File: config.mk
export PLATFORM = ihp-sg13g2
export DESIGN_NAME = alu_sequencer
export DESIGN_NICKNAME = d
export VERILOG_FILES = /design/src/rtl/alu_seq_pkg.sv /design/src/rtl/alu_seq_flags.sv /design/src/rtl/alu_sequencer.sv
export SDC_FILE = /design/constraint.sdc
export NUM_CORES = 1
export LEC_CHECK = 0
export BUFFER_PORTS_ARGS = -buffer_cell sg13g2_buf_2
export CAP_MARGIN = 0
export CORE_MARGIN = 20
export CORE_UTILIZATION = 50
export CTS_BUF_LIST = sg13g2_buf_8
export DETAILED_ROUTE_END_ITERATION = 6
export GPL_TIMING_DRIVEN = 0
export PLACE_DENSITY_LB_ADDON = 0.15
export SYNTH_ARGS = -nofsm -noshare
export SYNTH_HDL_FRONTEND = slang
export SYNTH_SLANG_ARGS = --single-unit
export TNS_END_PERCENT = 30
File: constraint.sdc
create_clock -name clk -period 1.1 [get_ports clk]
set_input_delay 0.11 -clock clk [delete_from_list [all_inputs] [get_ports clk]]
set_output_delay 0.11 -clock clk [all_outputs]
set_load 0.01 [all_outputs]
File: src/rtl/alu_seq_pkg.sv
// alu_seq_pkg: op codes, ALU control codes, P bit indices and FSM states for alu_sequencer.
package alu_seq_pkg;
  localparam logic [2:0] OP_ADC = 3'd0;
  localparam logic [2:0] OP_SBC = 3'd1;
  localparam logic [2:0] OP_AND = 3'd2;
  localparam logic [2:0] OP_ORA = 3'd3;
  localparam logic [2:0] OP_EOR = 3'd4;
  localparam logic [2:0] OP_CMP = 3'd5;
  localparam logic [2:0] OP_LSR = 3'd6;
  localparam logic [2:0] OP_RSV = 3'd7;
  localparam logic [2:0] ALU_SUM = 3'd0;
  localparam logic [2:0] ALU_OR  = 3'd1;
  localparam logic [2:0] ALU_XOR = 3'd2;
  localparam logic [2:0] ALU_AND = 3'd3;
  localparam logic [2:0] ALU_SR  = 3'd4;
  localparam int P_NEG    = 7;
  localparam int P_OVF    = 6;
  localparam int P_UNUSED = 5;
  localparam int P_BREAK  = 4;
  localparam int P_BCD    = 3;
  localparam int P_IRQ    = 2;
  localparam int P_ZERO   = 1;
  localparam int P_CARRY  = 0;
  typedef enum logic [1:0] {S_IDLE, S_EXEC, S_DONE} state_t;
endpackage

File: src/rtl/alu_seq_flags.sv
// alu_seq_flags: combinational N/Z/V/C from the latched operands and the ALU result.
module alu_seq_flags
  import alu_seq_pkg::*;
(
  input  logic [2:0] op,
  input  logic [7:0] a,
  input  logic [7:0] bi,
  input  logic [7:0] y,
  input  logic       alu_c,
  output logic       n,
  output logic       z,
  output logic       v,
  output logic       c
);
  assign n = y[7];
  assign z = y == 8'h00;
  assign c = op == OP_LSR ? a[0] : alu_c;
  // bi is the operand as the ALU saw it, so SBC overflow uses the inverted M
  assign v = (op == OP_ADC || op == OP_SBC) && a[7] == bi[7] && y[7] != a[7];
endmodule

File: src/rtl/alu_sequencer.sv
// alu_sequencer: IDLE/EXEC/DONE execute-stage sequencer driving the 6502 alu and owning P.
// Define ALU_SEQ_BCD_EN to drive alu_BCD from P.D for ADC/SBC; otherwise alu_BCD is tied 0.
module alu_sequencer
  import alu_seq_pkg::*;
#(
  parameter logic [7:0] P_RESET = 8'h24
) (
  input  logic       clk,
  input  logic       reset,
  input  logic       op_valid,
  output logic       op_ready,
  input  logic [2:0] op_code,
  input  logic [7:0] op_a,
  input  logic [7:0] op_m,
  output logic [2:0] alu_ctrl,
  output logic [7:0] alu_AI,
  output logic [7:0] alu_BI,
  output logic       alu_carry,
  output logic       alu_BCD,
  input  logic [7:0] alu_Y,
  input  logic [7:0] alu_flags,
  output logic       res_valid,
  output logic [7:0] res_data,
  output logic       res_we,
  output logic [7:0] p_reg,
  input  logic       p_load,
  input  logic [7:0] p_load_data
);
  state_t state;
  logic [2:0] op_q;
  logic [7:0] a_q, m_q, p_q;
  logic exec, arith, n, z, v, c, unused;
  assign exec = state == S_EXEC;
  assign arith = op_q == OP_ADC || op_q == OP_SBC;
  assign op_ready = state == S_IDLE && !p_load;
  assign p_reg = p_q | (8'h01 << P_UNUSED);
  assign unused = ^alu_flags[7:1];
`ifdef ALU_SEQ_BCD_EN
  assign alu_BCD = exec && arith && p_q[P_BCD];
`else
  assign alu_BCD = 1'b0;
`endif
  always_comb begin
    alu_ctrl = ALU_SUM;
    alu_AI = 8'h00;
    alu_BI = 8'h00;
    alu_carry = 1'b0;
    if (exec) begin
      case (op_q)
        OP_ADC, OP_SBC, OP_CMP: begin
          alu_AI = a_q;
          alu_BI = op_q == OP_ADC ? m_q : ~m_q;
          alu_carry = op_q == OP_CMP || p_q[P_CARRY];
        end
        OP_AND: begin alu_ctrl = ALU_AND; alu_AI = a_q; alu_BI = m_q; end
        OP_ORA: begin alu_ctrl = ALU_OR;  alu_AI = a_q; alu_BI = m_q; end
        OP_EOR: begin alu_ctrl = ALU_XOR; alu_AI = a_q; alu_BI = m_q; end
        OP_LSR: begin alu_ctrl = ALU_SR;  alu_AI = a_q; end
        default: ;
      endcase
    end
  end
  alu_seq_flags u_flags (
    .op(op_q), .a(a_q), .bi(alu_BI), .y(alu_Y), .alu_c(alu_flags[0]),
    .n(n), .z(z), .v(v), .c(c)
  );
  always_ff @(posedge clk or posedge reset) begin
    if (reset) begin
      state <= S_IDLE;
      p_q <= P_RESET;
      op_q <= OP_ADC;
      a_q <= 8'h00;
      m_q <= 8'h00;
      res_valid <= 1'b0;
      res_data <= 8'h00;
      res_we <= 1'b0;
    end else begin
      res_valid <= 1'b0;
      case (state)
        S_IDLE: begin
          if (p_load) p_q <= p_load_data;
          else if (op_valid) begin
            op_q <= op_code;
            a_q <= op_a;
            m_q <= op_m;
            state <= S_EXEC;
          end
        end
        S_EXEC: begin
          if (op_q != OP_RSV) begin
            p_q[P_NEG] <= n;
            p_q[P_ZERO] <= z;
          end
          if (arith || op_q == OP_CMP || op_q == OP_LSR) p_q[P_CARRY] <= c;
          if (arith) p_q[P_OVF] <= v;
          res_data <= alu_Y;
          res_we <= op_q != OP_CMP && op_q != OP_RSV;
          res_valid <= 1'b1;
          state <= S_DONE;
        end
        default: state <= S_IDLE;
      endcase
    end
  end
endmodule

# ---- Word-level counts from Yosys, hierarchy flattened
# Index checks and enable logic that the tools add are counted.
dict set report op_classes {
  eq_ne 17
  n_mux 21
  bitwise 2
  reduce_logical 22
}
# cell count
set op_table {}
lappend op_table {{two-way mux 8 bit} 5}
lappend op_table {{case mux 8 bit (2 select lines)} 1}
lappend op_table {{case mux 2 bit (2 select lines)} 3}
lappend op_table {{case mux 3 bit (4 select lines)} 1}
lappend op_table {{AND reduction 3 bit} 4}
lappend op_table {{== test 3 bit (second input constant)} 3}
lappend op_table {{logical NOT 8 bit} 1}
lappend op_table {{two-way mux 1 bit} 8}
lappend op_table {{inverter 8 bit} 1}
lappend op_table {{OR reduction 7 bit} 1}
lappend op_table {{== test 3 x 2 -> 1 bit (second input constant)} 2}
lappend op_table {{inequality test 2 x 1 -> 1 bit (second input constant)} 3}
lappend op_table {{inequality test 2 bit (second input constant)} 3}
lappend op_table {{inequality test 3 bit (second input constant)} 2}
lappend op_table {{OR reduction 3 bit} 2}
lappend op_table {{logical AND 1 bit} 4}
lappend op_table {{logical OR 1 bit} 4}
lappend op_table {{two-way mux 2 bit} 2}
lappend op_table {{AND reduction 2 bit} 2}
lappend op_table {{== test 3 x 1 -> 1 bit (second input constant)} 1}
lappend op_table {{logical NOT 3 bit} 1}
lappend op_table {{two-way mux 3 bit} 1}
lappend op_table {{== test 2 x 1 -> 1 bit (second input constant)} 1}
lappend op_table {{logical NOT 2 bit} 1}
lappend op_table {{5 further kinds} 5}
dict set report totals {
  ff_bits 39
  input_bits 47
  out_inout_bits 40
  word_cells 73
}

# ---- Depth between registers and ports, before layout
# Gate-level depths: netlist (run 1).
dict set report logic_depth {
  ltp_word 9
  depth_mapped 7
}

# ---- By module
# A second synthesis (run 1) with hierarchy kept.
dict set report hier_totals {
  cells_unflattened 172
  area_unflattened_um2 3497.8
}
# mod n_inst cells_per_inst area_per_inst_um2 seq_area_each_um2
set modules_own_cells {}
lappend modules_own_cells {alu_sequencer 1 162 3392.6 1861.6}
lappend modules_own_cells {alu_seq_flags 1 10 105.2 0.0}

# ---- Worst setup path before layout (run 1)
# Ideal clock, no wire load.
dict set report synth_timing {
  kind {reg2reg}
  startpoint {reg op_q[2]}
  endpoint {reg p_q[0]}
  setup_time_ns 0.122
  t_arrival_ns 0.817
  path_slack_ns 0.161
  path_stages_with_launch 6
  n_path_buf 1
  period_less_slack_ns 0.939
  cell_sequence {dfrbpq_1 buf_16 nor2b_2 mux2_1 o21ai_1 mux2_1}
}
dict set report synth_via {
  elab_chain_cells 6
}
# item line_no
set synth_lines {}
lappend synth_lines {{start: declaration} alu_sequencer.sv:30} ;# logic [2:0] op_q;
lappend synth_lines {{start signal: assignment} alu_sequencer.sv:83} ;# op_q <= op_code;
lappend synth_lines {{== test 3 x 1 -> 1 bit / logical NOT 3 bit (equally long branches)} alu_sequencer.sv:34} ;# assign arith = op_q == OP_ADC || op_q == OP_SBC;
lappend synth_lines {{logical OR 1 bit} alu_sequencer.sv:34}
lappend synth_lines {{logical OR 1 bit (2 in series)} alu_sequencer.sv:94} ;# if (arith || op_q == OP_CMP || op_q == OP_LSR) p_q[P_CARRY] <= c;
lappend synth_lines {{inequality test 2 x 1 -> 1 bit (no source line)} -}
lappend synth_lines {{AND reduction 3 bit (no source line)} -}
lappend synth_lines {{end signal: indexed assignment} alu_sequencer.sv:91} ;# p_q[P_NEG] <= n;
lappend synth_lines {{end signal: indexed assignment} alu_sequencer.sv:92} ;# p_q[P_ZERO] <= z;
lappend synth_lines {{end signal: indexed assignment} alu_sequencer.sv:95} ;# if (arith) p_q[P_OVF] <= v;
lappend synth_lines {{end: declaration} alu_sequencer.sv:31} ;# logic [7:0] a_q, m_q, p_q;
# Parallel ways exist; a longest one is shown, timed or not. The select of a mux whose other input is x is not followed.
# A chain may end at the register's enable or synchronous reset.

# ---- Worst setup path in the final report (run 1)
dict set report layout_timing {
  startpoint {reg state[1]}
  endpoint {out alu_carry}
}
dict set report layout_via {
  elab_chain_cells 2
}
# item line_no
set layout_lines {}
lappend layout_lines {{start: declaration} alu_sequencer.sv:29} ;# state_t state;
lappend layout_lines {{start signal: assignment} alu_sequencer.sv:69} ;# state <= S_IDLE;
lappend layout_lines {{start signal: assignment} alu_sequencer.sv:86} ;# state <= S_EXEC;
lappend layout_lines {{start signal: assignment} alu_sequencer.sv:99} ;# state <= S_DONE;
lappend layout_lines {{== test 2 x 1 -> 1 bit} alu_sequencer.sv:33} ;# assign exec = state == S_EXEC;
lappend layout_lines {{two-way mux 1 bit} alu_sequencer.sv:48} ;# if (exec) begin
lappend layout_lines {{end: declaration} alu_sequencer.sv:18} ;# output logic alu_carry,
# Every way passes these cells.

==> results of run 1 <==
## stage by stage
step / setup TNS, ps / hold slack [ps] / worst slack [ps] / total power (uW)
floorplan: 0 / 191.3 / 121.3 / 2841
global placement: -6906 / 251.9 / -187.3 / 3116
detailed placement: -1028 / 255.3 / -143.8 / 3153
CTS: -159.7 / 70.33 / -34.55 / 4266
global route: -322.1 / 66.64 / -36.37 / 4415
finish: 0 / 73.77 / 11.73 / 4258
## synth_stat cells, types with 3 or more instances
master | number | area, sq um
dfrbpq_1 | 38 | 1862
mux2_1 | 33 | 598.8
nor2_1 | 12 | 87.09
a22oi_1 | 9 | 97.64
and2_1 | 9 | 81.65
inv_1 | 9 | 48.99
xor2_1 | 7 | 101.6
o21ai_1 | 6 | 54.43
nand2_1 | 5 | 36.29
a21oi_1 | 4 | 36.29
buf_1 | 4 | 29.03
nand3_1 | 4 | 36.29
nand4_1 | 4 | 43.55
nor3_1 | 3 | 27.22
nor4_1 | 3 | 32.66
## cell usage in the layout, fill, tap and decap left out, types with 2 or more instances in the layout
cell	instances
buf_4	3
nand2_1	5
nand2b_1	2
buf_16	3
nand3_1	4
a21oi_1	4
nand4_1	4
dfrbpq_1	33
dfrbpq_2	5
buf_1	24
inv_8	2
o21ai_1	6
nor4_1	2
xor2_1	7
nor2_2	2
buf_8	15
inv_1	11
nor2_1	11
buf_2	80
mux2_1	32
nor2b_1	2
and2_1	9
a22oi_1	9
nor3_2	3
## cell families after synthesis
group                  count (synthesis)
other                                  2
XOR/XNOR                               8
AND/OR/NAND/NOR                       50
multiplexers                          33
flip-flops                            38
buffers and inverters                 22
AO/OA/AOI/OAI                         21
## per-layer routing
layer | GRT usage, % | routed length, um | vias to the layer above
Metal5 | 0 | 0 | -
Metal2 | 18.12 | 4196 | 729
Metal3 | 11.01 | 3475 | 43
Metal1 | - | - | 868
Metal4 | 0.09074 | 196 | 0
## worst paths after layout
kind | to | cells past startpoint | slack, ps | start
hold reg to reg | p_q[2]$_DFFE_PP1P_ | 2 | 280 | p_q[2]$_DFFE_PP1P_
max in group asynchronous | p_q[1]$_DFFE_PP0P_ | 5 | 290 | reset
hold / removal | p_q[2]$_DFFE_PP1P_ | 2 | 70 | p_load_data[2]
setup / recovery | alu_carry | 6 | 10 | state[1]$_DFFE_PP0P_
setup reg to reg | p_q[0]$_DFFE_PP0P_ | 8 | 60 | state[1]$_DFFE_PP0P_
min in group asynchronous | state[1]$_DFFE_PP0P_ | 3 | 310 | reset
## state kept, by name, summed over array words and instances, names as in the netlist
| signal | cells |
|---|---|
| res_data | 8 |
| a_q | 8 |
| res_valid | 1 |
| m_q | 8 |
| res_we | 1 |
| p_q | 7 |
| state | 2 |
| op_q | 3 |
## layout make-up
cell class | count | share of cell area [%]
clock inverters | 2 | 0.2253
tie cells | 2 | 0.3004
plain buffers | 10 | 3.980
inverters | 11 | 1.765
multi-input cells | 112 | 29.33
clock buffers | 9 | 4.394
repair buffers | 106 | 21.29
flip-flops and latches | 38 | 38.72
## what timing repair did
item	4_1_cts	5_1_grt
resized for setup	29	12
setup buffers	9	8
pin swaps	20	8
hold buffers	0	0
endpoints found under the setup margin	23	29
## power groups by stage
stage / combinational [uW] / clock, uW / sequential [uW]
2_1_floorplan: 500 / 0 / 2340
3_3_place_gp: 780 / 0 / 2340
3_5_place_dp: 813 / 0 / 2340
4_1_cts: 956 / 974 / 2340
5_1_grt: 1030 / 1020 / 2360
6_report: 959 / 961 / 2340
==> results.sh, run 1 <==
export IMPL_syn_cell_area_sq_mm=0.003527
export IMPL_fp_dieArea_sq_mm=0.01537
export IMPL_worstSetupEndpointType="output pin"
export IMPL_cts_buffers_inserted=9
export IMPL_synth_comb_area_leader="multiplexers"
export IMPL_cts_root_buffer="buf_8"
export IMPL_swShare_pct=20.83
export IMPL_drv_slew=0
export IMPL_die_w_um=124.0
export IMPL_initial_core_util_pct=53.20
export IMPL_synth_flop_cell="dfrbpq_1"
export IMPL_cp_start_kind="flip-flop"
export IMPL_arrival_ps=980
export IMPL_max_cap_viol_count=0
export IMPL_synth_simple_area_share_pct=12.86
export IMPL_hp_class="input pin to flip-flop"
export IMPL_synth_fp_nets=221
export IMPL_relSlewSlack_pct=90.60
export IMPL_critPathSlowestCell="dfrbpq_2"
export IMPL_clockPowerShare_pct=22.6
export IMPL_num_rows=21
export IMPL_stdcell_count=290
export IMPL_drcViolationCount=0
export IMPL_routabilityCongestion=0.5430
export IMPL_synth_mux_area_share_pct=16.98
export IMPL_grt_max_degree=9
export IMPL_final_cell_area_sq_mm=0.004832
export IMPL_syn_avg_cell_area_sq_um=20.27
export IMPL_fp_coreArea_sq_mm=0.006630
export IMPL_clkTransAtPathRegs_ps=30
export IMPL_rsz0062_at_grt="yes"
export IMPL_place_area_sq_mm=0.004326
export IMPL_drv_fanout=0
export IMPL_ant_nets=0
export IMPL_path_class="flip-flop to output pin"
export IMPL_ys_ff_latch=38
export IMPL_htreeDepth=3
export IMPL_antenna_cells=0
export IMPL_seq_area_frac_synth_pct=52.78
export IMPL_grtUsageTotal_pct=7.081
export IMPL_tightestPinTransition_ps=235.6
export IMPL_clock_skew_ps=3.575
export IMPL_period_share_pct=98.93
export IMPL_crit_chain="nand2b_1 -> buf_8 -> buf_8 -> buf_8 -> nor3_2 -> buf_2"
export IMPL_power_switching_uw=887.0
export IMPL_critical_path_top_delay_family="buffers and inverters"
export IMPL_grt_ovfl_total=0
export IMPL_critPathMaxFanout=8
export IMPL_grt_pass1_wl_um=11740
export IMPL_drt_pass1_iter_count=4
export IMPL_n_fill_cell=292
export IMPL_via_count=1640
export IMPL_clock_latency_ps=180
export IMPL_cpMostUsedCell="buf_8"
export IMPL_max_freq_mhz=918.9
export IMPL_p_per_area_mw_per_mm2=881.2
export IMPL_final_setup_viol_count=0
export IMPL_synthCells=174
export IMPL_die_height_um=124.0
export IMPL_multi_input_area_sq_mm=0.001417
export IMPL_final_hold_violation_count=0
export IMPL_synth_xor_area_share_pct=3.292
export IMPL_wl_per_cell_um=27.13
export IMPL_syn_to_final_growth_pct=36.99
export IMPL_dp_cells=265
export IMPL_ios=87
export IMPL_sequentialPowerShare_pct=54.9
export IMPL_antenna_found_initial=0
export IMPL_cpPeakStageDelay_ps=200
export IMPL_intPower_uw=3370
export IMPL_dpl_hpwl_um=5866
export IMPL_drt_iter0_markers=65
export IMPL_seqCellArea_sq_mm=0.001871
export IMPL_finalCriticalPeriod_ps=1088
export IMPL_port_buffers=76
export IMPL_peakVddDrop_mv=7.069
export IMPL_cp_num_buf_inv=4
export IMPL_pwr_share_comb_pct=22.5
export IMPL_tap_cells=0
export IMPL_cp_required_ps=990
export IMPL_synth_distinct_cells=34
export IMPL_drive_above_1_share_pct=40.69
export IMPL_synth_compound_area_share_pct=6.164
export IMPL_first_global_vias=1667
export IMPL_avgViaCountPerCell=5.655
export IMPL_wirelength_um=7868
export IMPL_status="finished, final reports clean"
export IMPL_nNetsFinal=337
export IMPL_numClockSinks=38
export IMPL_final_util_pct=72.88
export IMPL_ys_warn_count=1
export IMPL_clockBufferDepth=2
export IMPL_power_leakage_uw=0.1560
export IMPL_cts_tree="built"
Power figures use the tool's default switching activity.
==> run 2, diff against run 1 <==
Settings changed: CORE_UTILIZATION 50 to 46.
Clock period 1.1 ns to 0.94 ns, I/O delays scaled along.
==> run 2 against run 1 <==
Power up 18%. Critical path depth up 2. Hold slack about the same. Highest routed layer unchanged. Via count down 2.4%. Utilization down 4.6 points. Critical endpoint is now alu_BI[6]. The run now ends with setup timing unresolved. Clock skew down 1.1 ps. Non-clock buffer count up 3. Sequential cell count unchanged. Combinational power up 23%.
==> results.sh, run 2 (synthesized netlist as in run 1, its figures left out) <==
export IMPL_port_buffers=76
export IMPL_die_w_um=127.6
export IMPL_numClockSinks=38
export IMPL_initial_core_util_pct=48.55
export IMPL_avgViaCountPerCell=5.464
export IMPL_fin_tns_setup_ps=-2718
export IMPL_tightestPinTransition_ps=232.0
export IMPL_status="finished, violations left"
export IMPL_top_regs="a_q (8), m_q (8), res_data (8)"
export IMPL_cp_start_kind="flip-flop"
export IMPL_ant_nets=0
export IMPL_hold_path_startpoint="p_load_data[2]"
export IMPL_fp_coreArea_sq_mm=0.007265
export IMPL_drt_iter0_markers=86
export IMPL_routabilityCongestion=0.5289
export IMPL_layout_common_cells="79 x buf_2, 33 x mux2_1, 33 x dfrbpq_1"
export IMPL_nNetsFinal=340
export IMPL_clock_latency_ps=170
export IMPL_ios=87
export IMPL_whs_endpoint="p_q[2]$_DFFE_PP1P_"
export IMPL_grt_pass1_wl_um=11560
export IMPL_drv_fanout=0
export IMPL_wirelength_um=7828
export IMPL_n_fill_cell=340
export IMPL_final_common_cell="buf_2"
export IMPL_p_per_area_mw_per_mm2=1015
export IMPL_tap_cells=0
export IMPL_rsz0062_at_grt="yes"
export IMPL_r2r_start="op_q[2]$_DFFE_PP0P_"
export IMPL_final_setup_viol_count=24
export IMPL_period_share_pct=116.9
export IMPL_hold_slack_ps=73.56
export IMPL_drt_pass1_iter_count=4
export IMPL_arrival_ps=1010
export IMPL_max_cap_viol_count=0
export IMPL_grt_max_degree=9
export IMPL_num_rows=22
export IMPL_max_freq_mhz=909.8
export IMPL_clkTransAtPathRegs_ps=30
export IMPL_r2r_setup_slack_ps=-110
export IMPL_relSlewSlack_pct=90.75
export IMPL_hold_depth=2
export IMPL_violations="setup timing"
export IMPL_syn_to_final_growth_pct=40.59
export IMPL_grt_ovfl_total=0
export IMPL_critPathMaxFanout=7
export IMPL_detailedPlace_worstSlack_ps=-273.5
export IMPL_cts_root_buffer="buf_8"
export IMPL_r2r_end="p_q[1]$_DFFE_PP0P_"
export IMPL_via_count=1601
export IMPL_clockBufferDepth=2
export IMPL_path_class="flip-flop to output pin"
export IMPL_drive_above_1_share_pct=41.98
export IMPL_peakVddDrop_mv=9.077
export IMPL_wl_per_cell_um=26.72
export IMPL_final_hold_violation_count=0
export IMPL_reg2reg_depth=6
export IMPL_clock_skew_ps=2.441
export IMPL_die_height_um=127.6
export IMPL_power_leakage_uw=0.1900
export IMPL_antenna_cells=0
export IMPL_hp_class="input pin to flip-flop"
export IMPL_cts_buffers_inserted=9
export IMPL_cts_hold_fix_buffers=0
export IMPL_worstSetupEndpointType="output pin"
export IMPL_post_route_worst_setup_slack_ps=-159.2
export IMPL_dpl_hpwl_um=5828
export IMPL_drcViolationCount=0
export IMPL_htreeDepth=3
export IMPL_fp_dieArea_sq_mm=0.01627
export IMPL_first_global_vias=1757
export IMPL_cp_required_ps=850
export IMPL_drv_slew=0
export IMPL_finalCriticalPeriod_ps=1099
export IMPL_grtUsageTotal_pct=6.662
export IMPL_antenna_found_initial=0
export IMPL_cts_tree="built"
-- run 2: cell types whose count changed in the layout (fill, tap and decap cells not counted), sizes merged --
| cell | before | now |
|---|---|---|
| buf | 125 | 128 |
-- run 2: final cells by class --
class                   count  area (sq um)  area share, %
clock buffers               9         212.3          4.281
repair buffers            108          1121          22.61
clock inverters             2         10.89         0.2195
inverters                  11         87.09          1.756
plain buffers              11         223.2          4.501
multi-input cells         112          1419          28.61
tie cells                   2         14.52         0.2927
flip-flops and latches     38          1871          37.72
-- run 2: worst max path at each step --
stage,start,endpoint,slack [ps],cells past startpoint
detailed placement,op_q[1]$_DFFE_PP0P_,alu_BI[6],-270,8
global route,op_q[1]$_DFFE_PP0P_,alu_BI[4],-250,8
CTS,op_q[1]$_DFFE_PP0P_,alu_BI[6],-160,8
floorplan,op_q[2]$_DFFE_PP0P_,p_q[0]$_DFFE_PP0P_,1,5
global placement,op_q[1]$_DFFE_PP0P_,alu_BI[4],-60,6
finish,op_q[1]$_DFFE_PP0P_,alu_BI[6],-160,8
-- run 2: through the flow --
stage               cells  cell area, sq um  power, uW  util (%)
floorplan             174              3529       3323         -
CTS                   285              4843       4999     66.66
global placement      250              4218       3647     58.07
detailed placement    264              4320       3686     59.47
global route          293              4959       5224     68.26
finish                293              4959       5034     68.26
-- run 2: critical path, stage by stage, from the launching register on --
cell and delay, ps:
dfrbpq_2 190, buf_8 80, buf_16 70, inv_8 20, buf_8 60, nor2_2 130, a22oi_1 110, nor2_1 80
buf_2 100
-- run 2: power breakdown --
part	total [uW]	internal [uW]	switching, uW
combinational	1180	698	479
clock	1130	708	421
sequential	2730	2590	132
total	5030	4000	1030
-- run 2: what timing repair did --
item                                    4_1_cts  5_1_grt
setup buffers                                10        8
pin swaps                                     9       14
gates cloned                                  0        0
hold endpoints to repair                      0        0
gates resized for setup                      38        6
endpoints found under the setup margin       45       29
-- run 2: routing by layer --
metal	part of all wire [%]	GRT usage (%)	routed length, um	vias up
Metal1	-	-	-	864
Metal2	52	16.05	4076	719
Metal3	47	11.17	3659	18
Metal4	1.2	0	92	0
Metal5	0	0	0	-
==> run 3, diff against run 2 <==
Settings changed: CORE_UTILIZATION 46 to 45, CTS_BUF_LIST sg13g2_buf_8 to not set.
==> run 3 against run 2 <==
The run still ends with setup timing unresolved. Sequential cell count unchanged. Wire length about the same. Register-to-register slack barely moved. Cell area decreased by 1.0%. Critical endpoint is now alu_BI[3]. Cell count is 1.0% lower. Power is 8.1% lower. Sequential share of layout area rose by 0.39 points. Clock power shrank 37%.
==> results.sh, run 3 (synthesized netlist as in run 1, its figures left out) <==
export IMPL_final_common_cell="buf_2"
export IMPL_swShare_pct=21.19
export IMPL_grtUsageTotal_pct=6.602
export IMPL_wl_metal3_um=3573
export IMPL_hold_slack_ps=14.65
export IMPL_numClockSinks=38
export IMPL_power_leakage_uw=0.1959
export IMPL_syn_to_final_growth_pct=39.15
export IMPL_drt_iter0_markers=56
export IMPL_final_hold_violation_count=0
export IMPL_grt_pass1_wl_um=11530
export IMPL_dpl_hpwl_um=5818
export IMPL_rsz0062_at_grt="yes"
export IMPL_peakVddDrop_mv=7.263
export IMPL_gr_usage_metal3_pct=10.59
export IMPL_drt_pass1_iter_count=4
export IMPL_drcViolationCount=0
export IMPL_fp_dieArea_sq_mm=0.01652
export IMPL_antenna_found_initial=0
export IMPL_critPathMaxFanout=7
export IMPL_fp_coreArea_sq_mm=0.007345
export IMPL_violations="setup timing"
export IMPL_route_metal4_wl_um=165
export IMPL_htreeDepth=3
export IMPL_drv_slew=0
export IMPL_final_setup_viol_count=24
export IMPL_arrival_ps=1060
export IMPL_hp_class="input pin to flip-flop"
export IMPL_wirelength_um=7826
export IMPL_relSlewSlack_pct=90.63
export IMPL_wl_metal2_um=4087
export IMPL_port_buffers=76
export IMPL_avgViaCountPerCell=5.479
export IMPL_initial_core_util_pct=48.02
export IMPL_drv_fanout=0
export IMPL_clock_latency_ps=220
export IMPL_intPower_uw=3647
export IMPL_die_height_um=128.5
export IMPL_max_cap_viol_count=0
export IMPL_grt_use_metal4_pct=0.2021
export IMPL_worstSetupEndpointType="output pin"
export IMPL_busiest_layer="Metal2"
export IMPL_wl_per_cell_um=26.99
export IMPL_grt_ovfl_total=0
export IMPL_grt_util_metal2_pct=16.32
export IMPL_cp_start_kind="flip-flop"
export IMPL_cts_root_buffer="buf_4"
export IMPL_sequentialPowerShare_pct=58.8
export IMPL_pwr_share_comb_pct=25.8
export IMPL_clkTransAtPathRegs_ps=40
export IMPL_power_switching_uw=980.4
export IMPL_via_count=1589
export IMPL_tap_cells=0
export IMPL_antenna_cells=0
export IMPL_top_regs="a_q (8), m_q (8), res_data (8)"
export IMPL_cts_buffers_inserted=9
export IMPL_routabilityCongestion=0.5166
export IMPL_final_util_pct=66.82
export IMPL_cp_required_ps=850
export IMPL_tightestPinTransition_ps=234.9
export IMPL_first_global_vias=1667
export IMPL_path_class="flip-flop to output pin"
export IMPL_nNetsFinal=337
export IMPL_ios=87
export IMPL_dp_cells=264
export IMPL_cts_tree="built"
export IMPL_drive_above_1_share_pct=43.79
export IMPL_stdcell_count=290
export IMPL_layout_common_cells="80 x buf_2, 33 x mux2_1, 33 x dfrbpq_1"
export IMPL_max_freq_mhz=863.4
export IMPL_status="finished, violations left"
export IMPL_grt_max_degree=9
export IMPL_ant_nets=0
export IMPL_period_share_pct=123.2
export IMPL_finalCriticalPeriod_ps=1158
export IMPL_p_per_area_mw_per_mm2=942.9
export IMPL_clock_skew_ps=4.486
export IMPL_clockBufferDepth=2
export IMPL_clockPowerShare_pct=15.5
export IMPL_num_rows=22
export IMPL_post_route_worst_setup_slack_ps=-218.3
export IMPL_die_w_um=128.5
[run 3: layer usage]
layer   vias up  share of wire (%)
Metal1      864                  -
Metal2      708                 52
Metal3       17                 46
Metal4        0                2.1
Metal5        -                  0
[run 3: power groups by stage]
stage	logic [uW]	clock network [uW]	registers (uW)
floorplan	586	0	2740
global placement	921	0	2730
detailed placement	953	0	2730
CTS	1140	736	2720
global route	1290	802	2750
finish	1190	716	2720
[run 3: cell type report]
type	count	area (sq um)
multi-input combinational	112	1432
sequential	38	1871
tie	2	14.52
buffer	10	177.8
inverter	11	87.09
timing repair buffer	106	1185
fill	351	2437
clock inverter	2	10.89
clock buffer	9	130.6
[run 3: path summary, 6_finish.rpt]
check | start | end | slack [ps] | depth (start not counted)
max in group asynchronous | reset | m_q[7]$_DFFE_PP0P_ | 290 | 4
worst max register to register | state[1]$_DFFE_PP0P_ | p_q[0]$_DFFE_PP0P_ | -120 | 9
min in group asynchronous | reset | m_q[0]$_DFFE_PP0P_ | 330 | 3
worst max-delay path | op_q[1]$_DFFE_PP0P_ | alu_BI[3] | -220 | 8
worst min-delay path | p_load_data[2] | p_q[2]$_DFFE_PP1P_ | 10 | 2
worst min register to register | res_data[7]$_DFFE_PP0P_ | res_data[7]$_DFFE_PP0P_ | 280 | 2
[run 3: through the flow]
stage / total power (uW) / instance area, sq um / TNS [ps] / setup WS, ps
after floorplan: 3323 / 3529 / 0 / 1.050
after global placement: 3651 / 4218 / -421.7 / -67.40
after detailed placement: 3687 / 4320 / -5740 / -295.7
after CTS: 4600 / 4786 / -4302 / -234.3
after global routing: 4833 / 4908 / -5685 / -305.7
final: 4628 / 4908 / -3546 / -218.3
[run 3: what timing repair did]
action / in CTS / in global routing
setup buffers: 10 / 7
endpoints found under the setup margin: 45 / 39
pin swaps: 18 / 11
hold buffers: 0 / 0
gates resized for setup: 40 / 16
[run 3: critical path, cell delays in order (launching register included)]
cell and delay (ps):
dfrbpq_2 200, buf_8 80, buf_16 70, inv_8 20, buf_8 60, nor2_2 130, a22oi_1 110, nor2_1 80
buf_2 100
